===== src/rtl/piso_tx_pkg.sv =====
// Shared types and helpers for the piso_tx serial transmitter.
// The even-parity helper is used only when PISO_TX_PARITY_EN is defined.
package piso_tx_pkg;

    typedef enum logic [0:0] {
        IDLE  = 1'b0,
        SHIFT = 1'b1
    } state_e;

    // Wide enough for any supported word; callers zero-extend, which leaves the XOR unchanged.
    localparam int PARITY_WORD_W = 64;

    function automatic logic parity_f(input logic [PARITY_WORD_W-1:0] word);
        return ^word;
    endfunction

endpackage


===== src/rtl/piso_bit_timer.sv =====
// Bit-period timer: counts clock cycles within one serial bit and strobes
// on the final cycle of each bit period.
module piso_bit_timer #(
    parameter int bit_cycles_p = 1
) (
    input  logic clk_i,
    input  logic reset_ni,
    input  logic clear_i,
    input  logic run_i,
    output logic strobe_o
);

    localparam int CW = (bit_cycles_p > 1) ? $clog2(bit_cycles_p) : 1;
    localparam logic [CW-1:0] LAST_COUNT = CW'(bit_cycles_p - 1);

    logic [CW-1:0] r_count;
    logic          w_at_last;

    assign w_at_last = (r_count == LAST_COUNT);
    assign strobe_o  = run_i & w_at_last;

    // Period counter: wraps to zero on each strobe so back-to-back bits stay evenly spaced.
    always_ff @(posedge clk_i or negedge reset_ni) begin
        if (!reset_ni) begin
            r_count <= CW'(0);
        end else if (clear_i) begin
            r_count <= CW'(0);
        end else if (strobe_o) begin
            r_count <= CW'(0);
        end else if (run_i) begin
            r_count <= r_count + CW'(1);
        end else begin
            r_count <= r_count;
        end
    end

endmodule


===== src/rtl/piso_tx.sv =====
// Parallel-in, serial-out transmitter: sends each accepted word MSB-first with a
// per-bit enable strobe. Define PISO_TX_PARITY_EN to append an even-parity bit.
module piso_tx
    import piso_tx_pkg::*;
#(
    parameter int width_p      = 5,
    parameter int bit_cycles_p = 1
) (
    input  logic               clk_i,
    input  logic               reset_ni,
    input  logic               valid_i,
    output logic               ready_o,
    input  logic [width_p-1:0] data_i,
    output logic               d_o,
    output logic               enable_o,
    output logic               last_o,
    output logic               busy_o
);

`ifdef PISO_TX_PARITY_EN
    localparam int NB = width_p + 1;
`else
    localparam int NB = width_p;
`endif
    localparam int BLW = $clog2(width_p + 2);

    state_e            r_state;
    state_e            w_state_nxt;
    logic [NB-1:0]     r_shift;
    logic [NB-1:0]     w_capture;
    logic [BLW-1:0]    r_bits_left;
    logic              w_busy;
    logic              w_idle;
    logic              w_strobe;
    logic              w_last;
    logic              w_ready;
    logic              w_load;

    assign w_busy = (r_state == SHIFT);
    assign w_idle = ~w_busy;

    piso_bit_timer #(
        .bit_cycles_p (bit_cycles_p)
    ) u_bit_timer (
        .clk_i    (clk_i),
        .reset_ni (reset_ni),
        .clear_i  (w_idle),
        .run_i    (w_busy),
        .strobe_o (w_strobe)
    );

    assign w_last = w_strobe & (r_bits_left == BLW'(1));
    assign w_load = valid_i & w_ready;

`ifdef PISO_TX_PARITY_EN
    // Parity is computed once at capture so mid-word data_i changes cannot affect it.
    assign w_capture = {data_i, parity_f(PARITY_WORD_W'(data_i))};
`else
    assign w_capture = data_i;
`endif

    // Next-state and ready: ready opens in IDLE and on the final strobe, allowing zero-gap streaming.
    always_comb begin
        w_state_nxt = r_state;
        w_ready     = 1'b0;
        case (r_state)
            IDLE: begin
                w_ready = 1'b1;
                if (valid_i) begin
                    w_state_nxt = SHIFT;
                end else begin
                    w_state_nxt = IDLE;
                end
            end
            SHIFT: begin
                if (w_last) begin
                    w_ready = 1'b1;
                    if (valid_i) begin
                        w_state_nxt = SHIFT;
                    end else begin
                        w_state_nxt = IDLE;
                    end
                end else begin
                    w_ready     = 1'b0;
                    w_state_nxt = SHIFT;
                end
            end
            default: begin
                w_ready     = 1'b0;
                w_state_nxt = IDLE;
            end
        endcase
    end

    // State register.
    always_ff @(posedge clk_i or negedge reset_ni) begin
        if (!reset_ni) begin
            r_state <= IDLE;
        end else begin
            r_state <= w_state_nxt;
        end
    end

    // Shift register and remaining-bit counter; a load takes priority over the closing strobe.
    always_ff @(posedge clk_i or negedge reset_ni) begin
        if (!reset_ni) begin
            r_shift     <= NB'(0);
            r_bits_left <= BLW'(0);
        end else if (w_load) begin
            r_shift     <= w_capture;
            r_bits_left <= BLW'(NB);
        end else if (w_strobe) begin
            r_shift     <= {r_shift[NB-2:0], 1'b0};
            r_bits_left <= r_bits_left - BLW'(1);
        end else begin
            r_shift     <= r_shift;
            r_bits_left <= r_bits_left;
        end
    end

    assign ready_o  = w_ready;
    assign d_o      = w_busy & r_shift[NB-1];
    assign enable_o = w_strobe;
    assign last_o   = w_last;
    assign busy_o   = w_busy;

endmodule


===== config.mk =====
export PLATFORM = asap7
export DESIGN_NAME = piso_tx
export DESIGN_NICKNAME = d
export VERILOG_FILES = /design/src/rtl/piso_tx_pkg.sv /design/src/rtl/piso_bit_timer.sv /design/src/rtl/piso_tx.sv
export SDC_FILE = /design/constraint.sdc
export NUM_CORES = 1
export LEC_CHECK = 0
export BUFFER_PORTS_ARGS = -buffer_cell BUFx2_ASAP7_75t_R
export CORE_AREA = 1.2 1.2 5.3 5.5
export CORNER = BC
export DETAILED_ROUTE_END_ITERATION = 16
export DIE_AREA = 0 0 6.5 6.7
export HOLD_SLACK_MARGIN = 2.0
export PLACE_DENSITY = 0.79
export REMOVE_ABC_BUFFERS = 1
export SLEW_MARGIN = 10
export SYNTH_ARGS = -nofsm -noshare
export SYNTH_HDL_FRONTEND = slang
export SYNTH_SLANG_ARGS = --single-unit

===== constraint.sdc =====
# times in ps, capacitances in fF
create_clock -name clk_i -period 415 [get_ports clk_i]
set_input_delay 20.75 -clock clk_i [delete_from_list [all_inputs] [get_ports clk_i]]
set_output_delay 20.75 -clock clk_i [all_outputs]
set_load 0.5 [all_outputs]

==> Flow_metrics.wiki, run 1 <==
{| class="wikitable"
! Metric !! Value
|-
| Core Area || roughly 16 um2
|-
| Fraction of the yosys area taken by sequential cells || 0.462
|-
| Io pins || 13
|-
| Number of rows in the core area || 15
|-
| CTS root buffer || BUFx2
|-
| Delay contributed by the slowest stage of the critical path || 79 ps
|-
| Fin util || 0.592
|-
| DPL Wire Length || 98.4 um
|-
| Number of CTS-inserted buffers || 3
|-
| Total GRT Usage || 0.0409
|-
| Number of buffer cells added on primary ports || 12
|-
| Data arrival time of the worst path || ~180 ps
|-
| Flip-flop and latch count after synthesis || 9
|-
| Overall die area || 43.6 um2
|-
| Total net switching power || 0.0000620 W
|-
| Initial DRC count || 13
|-
| Startpoint types || register
|-
| Clock Tree Buf Depth || 2
|-
| Part of the total power dissipated in combinational logic || 0.475
|-
| Critical path start-end classification || register to output port
|-
| Total detailed-routing wirelength || 127 um
|-
| Transition time of the tightest slew-check pin || 94.0 ps
|-
| Category of the worst setup path capture point || output port
|-
| Number of gates on the worst path with buffers counted || 3
|-
| Worst slew margin || 0.706
|-
| # nets final || 86
|-
| Avg WL per Cell || 1.19 um
|-
| Clock-pin slew on the worst setup and hold paths || around 13 ps
|-
| Internal Pwr Total || 0.000115 W
|-
| Fraction of layout instances using a drive strength above 1 || 0.442
|-
| Wire length of the first global-routing pass || 210 um
|-
| RSZ-0062 raised after global routing || no
|-
| Count of instances resized after the clock tree is built || 0
|-
| Remaining global-route overflow || 0
|-
| Mean cell area of the mapped netlist || about 0.14 um2
|-
| Hold Vio Cnt, Final || 0
|-
| Max Clock Freq || 5100 MHz
|-
| Clk network pwr share || 0.139
|-
| Number of setup buffers added after CTS || 0
|-
| Filler instances || 92
|-
| Clock tree from TritonCTS || done
|-
| Drt pass-1 iters || 2
|-
| Latest clock arrival within the worst-skew pair || 29 ps
|-
| Setup TNS || 0 ps
|-
| Routability cong. || 0.450
|-
| Avg Vias per Cell || 5.01
|-
| Syn Inst Count || 53
|-
| Final max-slew violation count || 0
|-
| Power density relative to cell area || 18,200 nW/um2
|-
| Switching portion of total power || 0.351
|-
| Antenna diode instance count || 0
|-
| DRC violations left || 0
|-
| Depth of the worst hold-timing path || 2
|-
| Worst path buffer plus inverter count || 2
|-
| Final worst-path cycle share || 0.473
|-
| Portion of total power attributed to sequential cells || 0.386
|-
| Number of global-route vias before repair || 500
|-
| Hold WC Path Type || primary input to register
|-
| Largest delay share family, worst path || flip-flops
|-
| WP data required || 394 ps
|-
| Routed Antenna Nets || 0
|-
| Yosys warning total || 1
|-
| Cells on worst reg2reg path || 4
|-
| Master of the slowest instance on the critical path || DFFASRHQNx1
|-
| Status || finished clean
|-
| Cell-by-cell listing of the critical path || INVx2 > AND2x2 > BUFx2
|-
| Syn-to-layout area delta || 31.4%
|-
| Pin count of the biggest net entering global routing || 15
|-
| Worst-path fanout max || 14
|-
| Distinct cell type count after synthesis || 20
|-
| Vert. Die Dim || 6.70 um
|-
| Final critical delay including setup and external delays || 196 ps
|-
| Maximum vdd drop || 4.20 mV
|-
| Leak || 4.80 nW
|-
| Cell area after synthesis || 7.39 um2
|-
| Clk sinks || 9
|-
| Die boundary width || 6.50 um
|-
| Setup violators final || 0
|-
| Effective utilization at floorplan || 0.451
|-
| Clock skew || about 1.2 ps
|-
| Vias post-DR || between 500 and 600
|-
| # H-tree levels || 1
|-
| Max-capacitance violation count || 0
|}
-- Yosys cell counts (all sizes together) --
cell type | n | share of area
AND2 | 1 | 0.012
AND3 | 4 | 0.047
AO21 | 7 | 0.091
AOI21 | 1 | 0.016
BUF | 2 | 0.030
DFFASRHQN | 9 | 0.46
INV | 9 | 0.055
NAND2 | 8 | 0.10
NOR2 | 1 | 0.012
OA21 | 1 | 0.014
OA211 | 5 | 0.079
OA31 | 1 | 0.030
OR2 | 1 | 0.012
OR3 | 1 | 0.012
TIEHI | 1 | 0.0059
XNOR2 | 1 | 0.022
-- through the flow --
step / std cells / instance area, um2 / worst slack, ps / power [W] / hold WS [ps]
after floorplan: 59 / 7.52 / 249 / 0.000136 / 3.85
after global placement: 101 / 9.27 / 243 / 0.000151 / 25.6
after detailed placement: 101 / 9.27 / 240 / 0.000152 / 25.6
after CTS: 107 / 9.71 / 220 / 0.000177 / 4.20
after global routing: 107 / 9.71 / 214 / 0.000184 / 3.26
final: 107 / 9.71 / 219 / 0.000177 / 3.94
-- power groups by stage --
| stage | clock network, W | logic [W] | registers [W] |
|---|---|---|---|
| global placement | 0 | 0.0000828 | 0.0000686 |
| floorplan | 0 | 0.0000689 | 0.0000673 |
| detailed placement | 0 | 0.0000835 | 0.0000690 |
| global route | 0.0000258 | 0.0000885 | 0.0000695 |
| finish | 0.0000246 | 0.0000840 | 0.0000681 |
| CTS | 0.0000243 | 0.0000842 | 0.0000683 |
-- flip-flops by register name (all words and copies together) (netlist names) --
name / cells
r_shift: 5
r_bits_left: 3
busy_o: 1
-- worst paths after layout --
kind	start	to	slack (ps)
setup / recovery	busy_o$_DFF_PN0_	last_o	219
hold / removal	data_i[0]	r_shift[0]$_DFFE_PN0P_	4
setup reg to reg	busy_o$_DFF_PN0_	r_shift[2]$_DFFE_PN0P_	236
hold reg to reg	r_shift[0]$_DFFE_PN0P_	r_shift[0]$_DFFE_PN0P_	59
max in group asynchronous	reset_ni	r_shift[0]$_DFFE_PN0P_	392
min in group asynchronous	reset_ni	r_bits_left[2]$_DFFE_PN0P_	11
-- cells in the final DEF (no fill, tap or decap), types with 3 or more instances in the layout --
cell / count
DFFASRHQNx1: 9
TIEHIx1: 9
NAND2x1: 7
AO21x2: 4
INVx1: 8
BUFx2: 18
OA211x2: 5
AND3x1: 4
AO21x1: 3
-- layer usage --
metal / vias to the layer above / track usage / routed length, um / part of all wire
M7: - / 0 / 0 / 0
M6: 0 / 0 / 0 / 0
M5: 0 / 0.0257 / 6 / 0.047
M4: 11 / 0.0184 / 12 / 0.094
M3: 30 / 0.0747 / 57 / 0.45
M2: 284 / 0.0840 / 50 / 0.39
M1: 211 / - / - / -
-- cell type report --
cell class	count	area [um2]	share of cell area
clock buffer	4	0.292	0.0300
inverter	9	0.408	0.0420
multi-input combinational	32	3.31	0.341
sequential	9	3.41	0.351
tap	30	0.875	0.0901
tie	9	0.394	0.0405
timing repair buffer	14	1.02	0.105
-- what timing repair did --
item	in CTS	in global routing
endpoints found under the setup margin	0	0
hold buffers	2	0
hold endpoints to repair	9	0
-- logic make-up after synthesis --
group                  count (synthesis)  share of synthesized area
AO/OA/AOI/OAI                         15                      0.229
XOR/XNOR                               1                     0.0217
buffers and inverters                 11                     0.0848
flip-flops                             9                      0.462
other                                  1                    0.00592
AND/OR/NAND/NOR                       16                      0.197
(Power assumes the default switching activity.)
==> run 2: changes to the inputs <==
--- a/config.mk
+++ b/config.mk
@@ -6,10 +6,10 @@
 export NUM_CORES = 1
 export LEC_CHECK = 0
 export BUFFER_PORTS_ARGS = -buffer_cell BUFx2_ASAP7_75t_R
-export CORE_AREA = 1.2 1.2 5.3 5.5
+export CORE_AREA = 1.2 1.2 5.4 5.6
 export CORNER = BC
 export DETAILED_ROUTE_END_ITERATION = 16
-export DIE_AREA = 0 0 6.5 6.7
+export DIE_AREA = 0 0 6.6 6.8
 export HOLD_SLACK_MARGIN = 2.0
 export PLACE_DENSITY = 0.79
 export REMOVE_ABC_BUFFERS = 1
==> constraint.sdc (replaced) <==
# times in ps, capacitances in fF
create_clock -name clk_i -period 180 [get_ports clk_i]
set_input_delay 9 -clock clk_i [delete_from_list [all_inputs] [get_ports clk_i]]
set_output_delay 9 -clock clk_i [all_outputs]
set_load 0.5 [all_outputs]
==> Flow_metrics.wiki, run 2 (same netlist as run 1, synthesis figures left out) <==
{| class="wikitable"
! Metric !! Value
|-
| Clock tree from TritonCTS || done
|-
| Portion of total power attributed to sequential cells || 0.366
|-
| Setup TNS || 0 ps
|-
| Overall die area || between 40 and 50 um2
|-
| Hold WC Path Type || primary input to register
|-
| Depth of the worst hold-timing path || 3
|-
| Clock-pin slew on the worst setup and hold paths || 14 ps
|-
| RSZ-0062 raised after global routing || no
|-
| Power density relative to cell area || 40,200 nW/um2
|-
| Part of the total power dissipated in combinational logic || 0.499
|-
| Most frequent standard cell in the layout excluding fill and tap cells || BUFx2
|-
| Internal Pwr Total || 0.000269 W
|-
| Routed length on M2 || around 57 um
|-
| Number of CTS-inserted buffers || 3
|-
| Syn-to-layout area delta || 39.4%
|-
| Number of setup buffers added after CTS || 0
|-
| Endpoint of the worst hold path || r_shift[0]$_DFFE_PN0P_
|-
| Clk network pwr share || 0.135
|-
| Hold slack final || 4.72 ps
|-
| Detail Route M4 WL || approximately 13 um
|-
| Clk sinks || 9
|-
| Cells on worst reg2reg path || 4
|-
| DPL Wire Length || approximately 110 um
|-
| Transition time of the tightest slew-check pin || 49.8 ps
|-
| Final max-slew violation count || 0
|-
| Worst-path fanout max || 5
|-
| Number of rows in the core area || 15
|-
| Vert. Die Dim || 6.80 um
|-
| Leak || 5.19 nW
|-
| Fraction of layout instances using a drive strength above 1 || 0.494
|-
| Setup violators final || 0
|-
| Switching portion of total power || 0.351
|-
| Startpoint types || register
|-
| Data arrival time of the worst path || 156 ps
|-
| Avg Vias per Cell || 5.01
|-
| Destination of the worst register-to-register timing path || r_shift[2]$_DFFE_PN0P_
|-
| Status || finished clean
|-
| Area taken by multi-input logic gates || 3.31 um2
|-
| Vias post-DR || around 580
|-
| Clock skew || around 1 ps
|-
| Maximum vdd drop || 8.87 mV
|-
| Number of flip-flops in the largest register || 5
|-
| Total net switching power || roughly 0.00015 W
|-
| Total detailed-routing wirelength || 134 um
|-
| Max Clock Freq || approximately 6100 MHz
|-
| Total GRT Usage || 0.0425
|-
| Master of the slowest instance on the critical path || DFFASRHQNx1
|-
| Number of global-route vias before repair || about 540
|-
| Routability cong. || 0.452
|-
| Cell-by-cell listing of the critical path || INVx1 > AND3x1 > OR2x2 > BUFx2
|-
| Io pins || 13
|-
| Drt pass-1 iters || 2
|-
| Area used by sequential logic in the layout || 3.41 um2
|-
| Latest clock arrival within the worst-skew pair || about 28 ps
|-
| CTS root buffer || BUFx2
|-
| Count of instances resized after the clock tree is built || 0
|-
| Die boundary width || 6.60 um
|-
| Antenna diode instance count || 0
|-
| Startpoint of the worst register-to-register path || busy_o$_DFF_PN0_
|-
| Startpoint of the most critical hold path || data_i[0]
|-
| Final worst-path cycle share || 0.918
|-
| # H-tree levels || 1
|-
| Category of the worst setup path capture point || output port
|-
| Wire length of the first global-routing pass || 234 um
|-
| Routed Antenna Nets || 0
|-
| Hold Vio Cnt, Final || 0
|-
| WP data required || 171 ps
|-
| Delay contributed by the slowest stage of the critical path || approximately 54 ps
|-
| Register with the highest flop count || r_shift
|-
| Max-capacitance violation count || 0
|-
| Pin count of the biggest net entering global routing || 10
|-
| Number of buffer cells added on primary ports || 12
|-
| Total of hold buffers inserted after clock tree synthesis || 9
|-
| Total M3 wirelength after detailed routing || 60 um
|-
| Critical path start-end classification || register to output port
|-
| Core Area || 16.8 um2
|-
| Worst slew margin || 0.844
|-
| Worst reg2reg setup slack || approximately 29 ps
|-
| Clock Tree Buf Depth || 2
|-
| Final critical delay including setup and external delays || 165 ps
|-
| Filler instances || 97
|-
| # nets final || 94
|-
| Avg WL per Cell || roughly 1.2 um
|-
| Effective utilization at floorplan || 0.439
|-
| Initial DRC count || 1
|-
| Remaining global-route overflow || 0
|-
| Leading cell types in the layout, fill and taps excluded || BUFx2, DFFASRHQNx1, TIEHIx1
|-
| DRC violations left || 0
|}
[run 2: changes by cell type in the layout (fill, tap and decap cells not counted)]
cell / delta
BUFx2: +7
BUFx3: +1
[run 2: worst max path at each step]
stage                                           from  depth (start not counted)                     end  slack (ps)
after floorplan                     busy_o$_DFF_PN0_                          4  r_shift[2]$_DFFE_PN0P_          14
after global placement              busy_o$_DFF_PN0_                          4  r_shift[2]$_DFFE_PN0P_          33
after detailed placement            busy_o$_DFF_PN0_                          4  r_shift[3]$_DFFE_PN0P_          31
after CTS                 r_bits_left[0]$_DFFE_PN0P_                          4                 ready_o          15
after global routing      r_bits_left[0]$_DFFE_PN0P_                          4                 ready_o           8
final                     r_bits_left[0]$_DFFE_PN0P_                          4                 ready_o          15
[run 2: critical path: cells and delay by family (launching register included)]
kind / cells / cell delay (ps)
buffers and inverters: 2 / 31
flip-flops: 1 / 54
AND/OR/NAND/NOR: 2 / 42
[run 2: layout make-up]
| cell class | instances | area share |
|---|---|---|
| clock buffers | 4 | 0.0283 |
| inverters | 9 | 0.0396 |
| multi-input cells | 32 | 0.321 |
| flip-flops and latches | 9 | 0.331 |
| well taps | 30 | 0.0849 |
| tie cells | 9 | 0.0382 |
| repair buffers | 22 | 0.157 |
[run 2: metal layers]
layer	vias up	track usage	part of all wire
M7	-	0	0
M3	33	0.0766	0.45
M5	0	0.0171	0.022
M1	227	-	-
M4	5	0.0209	0.097
M6	0	0	0
M2	311	0.0945	0.43
[run 2: power groups by stage]
| stage | clock network [W] | logic, W | registers (W) |
|---|---|---|---|
| after floorplan | 0 | 0.000159 | 0.000155 |
| after global placement | 0 | 0.000200 | 0.000152 |
| after detailed placement | 0 | 0.000202 | 0.000154 |
| after CTS | 0.0000560 | 0.000208 | 0.000152 |
| after global routing | 0.0000600 | 0.000218 | 0.000155 |
| final | 0.0000561 | 0.000207 | 0.000152 |
[run 2: per-stage QoR]
| step | util | cells | area [um2] | setup slack [ps] | power, W |
|---|---|---|---|---|---|
| after floorplan | - | 59 | 7.52 | 14.2 | 0.000314 |
| after global placement | 0.556 | 102 | 9.36 | 33.0 | 0.000352 |
| after detailed placement | 0.556 | 102 | 9.36 | 31.3 | 0.000356 |
| after CTS | 0.612 | 115 | 10.3 | 15.4 | 0.000415 |
| after global routing | 0.612 | 115 | 10.3 | 7.64 | 0.000433 |
| final | 0.612 | 115 | 10.3 | 14.7 | 0.000414 |
==> run 3: changes to the inputs <==
--- a/config.mk
+++ b/config.mk
@@ -6,10 +6,10 @@
 export NUM_CORES = 1
 export LEC_CHECK = 0
 export BUFFER_PORTS_ARGS = -buffer_cell BUFx2_ASAP7_75t_R
-export CORE_AREA = 1.2 1.2 5.4 5.6
+export CORE_AREA = 2 2 6.2 6.4
 export CORNER = BC
 export DETAILED_ROUTE_END_ITERATION = 16
-export DIE_AREA = 0 0 6.6 6.8
+export DIE_AREA = 0 0 8.2 8.4
 export HOLD_SLACK_MARGIN = 2.0
 export PLACE_DENSITY = 0.79
 export REMOVE_ABC_BUFFERS = 1
==> Flow_metrics.wiki, run 3 (same netlist as run 1, synthesis figures left out) <==
{| class="wikitable"
! Metric !! Value
|-
| Number of rows in the core area || 15
|-
| RSZ-0062 raised after global routing || no
|-
| Area used by sequential logic in the layout || around 3.4 um2
|-
| Final max-slew violation count || 0
|-
| Routability cong. || 0.479
|-
| Number of global-route vias before repair || 515
|-
| Total GRT Usage || 0.0257
|-
| Leading cell types in the layout, fill and taps excluded || BUFx2, DFFASRHQNx1, TIEHIx1
|-
| Syn-to-layout area delta || 40.6%
|-
| Vert. Die Dim || about 8.4 um
|-
| Data arrival time of the worst path || 155 ps
|-
| Startpoint of the most critical hold path || data_i[0]
|-
| Latest clock arrival within the worst-skew pair || 28 ps
|-
| Avg WL per Cell || 1.12 um
|-
| Setup crit start || r_bits_left[0]$_DFFE_PN0P_
|-
| Count of instances resized after the clock tree is built || 0
|-
| Leak || ~5.3 nW
|-
| Setup violators final || 0
|-
| Max Clock Freq || 6100 MHz
|-
| Clk sinks || 9
|-
| Total detailed-routing wirelength || around 130 um
|-
| Maximum vdd drop || 9.42 mV
|-
| Power density relative to cell area || 39,700 nW/um2
|-
| # nets final || 95
|-
| Category of the worst setup path capture point || output port
|-
| Setup TNS || 0 ps
|-
| Clock Tree Buf Depth || 2
|-
| Final worst-path cycle share || 0.911
|-
| Status || finished clean
|-
| Most frequent standard cell in the layout excluding fill and tap cells || BUFx2
|-
| Io pins || 13
|-
| Hold Vio Cnt, Final || 0
|-
| Post-route non-filler standard cell count || 116
|-
| Critical path start-end classification || register to output port
|-
| Number of setup buffers added after CTS || 0
|-
| Transition time of the tightest slew-check pin || 42.0 ps
|-
| Filler instances || 100
|-
| Worst-path fanout max || 5
|-
| Vias post-DR || 548
|-
| Clock skew || 1.38 ps
|-
| DPL Wire Length || 106 um
|-
| Total of hold buffers inserted after clock tree synthesis || 9
|-
| Remaining global-route overflow || 0
|-
| Cell count after placement || just over 100
|-
| Drt pass-1 iters || 2
|-
| Startpoint of the worst register-to-register path || r_bits_left[0]$_DFFE_PN0P_
|-
| Routed Antenna Nets || 0
|-
| Max-capacitance violation count || 0
|-
| Core Area || 16.6 um2
|-
| Area taken by multi-input logic gates || ~3.3 um2
|-
| Clock-pin slew on the worst setup and hold paths || around 13 ps
|-
| Register with the highest flop count || r_shift
|-
| Clock tree from TritonCTS || done
|-
| Antenna diode instance count || 0
|-
| WP data required || 171 ps
|-
| Number of buffer cells added on primary ports || 12
|-
| Pin count of the biggest net entering global routing || 10
|-
| Wire length of the first global-routing pass || 222 um
|-
| Effective utilization at floorplan || 0.445
|-
| Overall die area || 68.9 um2
|-
| Initial DRC count || 19
|-
| Hold WC Path Type || primary input to register
|-
| CTS root buffer || BUFx2
|-
| Startpoint types || register
|-
| Fraction of layout instances using a drive strength above 1 || 0.500
|-
| Worst slew margin || 0.869
|-
| Final critical delay including setup and external delays || 164 ps
|-
| Die boundary width || 8.20 um
|-
| Number of CTS-inserted buffers || 3
|-
| # H-tree levels || 1
|-
| Avg Vias per Cell || 4.72
|-
| DRC violations left || 0
|-
| Number of flip-flops in the largest register || 5
|}
-- run 3: cell types whose count changed in the layout (fill, tap and decap cells not counted) --
cell   before  now
BUFx3       1    2
-- run 3: worst paths after layout --
check                                             endpoint  slack (ps)  depth (start not counted)
worst max-delay path                               ready_o          16                          4
worst min-delay path                r_shift[0]$_DFFE_PN0P_           4                          3
worst max register to register      r_shift[2]$_DFFE_PN0P_          32                          4
worst min register to register      r_shift[0]$_DFFE_PN0P_          59                          3
max in group asynchronous       r_bits_left[1]$_DFFE_PN0P_         156                          4
min in group asynchronous       r_bits_left[2]$_DFFE_PN0P_          11                          4
-- run 3: layer usage --
metal	vias up	global-route usage	wire length, um
M1	229	-	-
M2	285	0.0514	55
M3	26	0.0427	51
M4	8	0.0177	15
M5	0	0.0159	8
M6	0	0	0
M7	-	0	0
-- run 3: per-stage QoR --
stage                     setup WS (ps)  area, um2  utilization  total power [W]  hold slack [ps]
after floorplan                    14.2       7.52            -         0.000314            -7.90
after global placement             35.7       9.45        0.568         0.000355             14.0
after detailed placement           34.0       9.45        0.568         0.000357             14.0
after CTS                          14.9       10.4        0.625         0.000417             3.73
after global routing               10.6       10.4        0.625         0.000430             3.50
final                              16.0       10.4        0.625         0.000413             4.33
-- run 3: report_power, final --
part	switching [W]	leakage (nW)	internal, W
registers	0.0000310	1.03	0.000118
logic	0.0000850	4.08	0.000123
clock network	0.0000255	0.174	0.0000294
total	0.000141	5.28	0.000271
-- run 3: layout make-up --
type	count	share of cell area
Timing Repair Buffer	23	0.164
Tie cell	9	0.0379
Multi-Input combinational cell	32	0.318
Clock buffer	4	0.0281
Sequential cell	9	0.328
Tap cell	30	0.0842
Inverter	9	0.0393
-- run 3: critical path: stages (launching register included) --
cell and delay, ps:
DFFASRHQNx1 54, INVx1 17, AND3x1 25, OR2x2 18
BUFx2 13
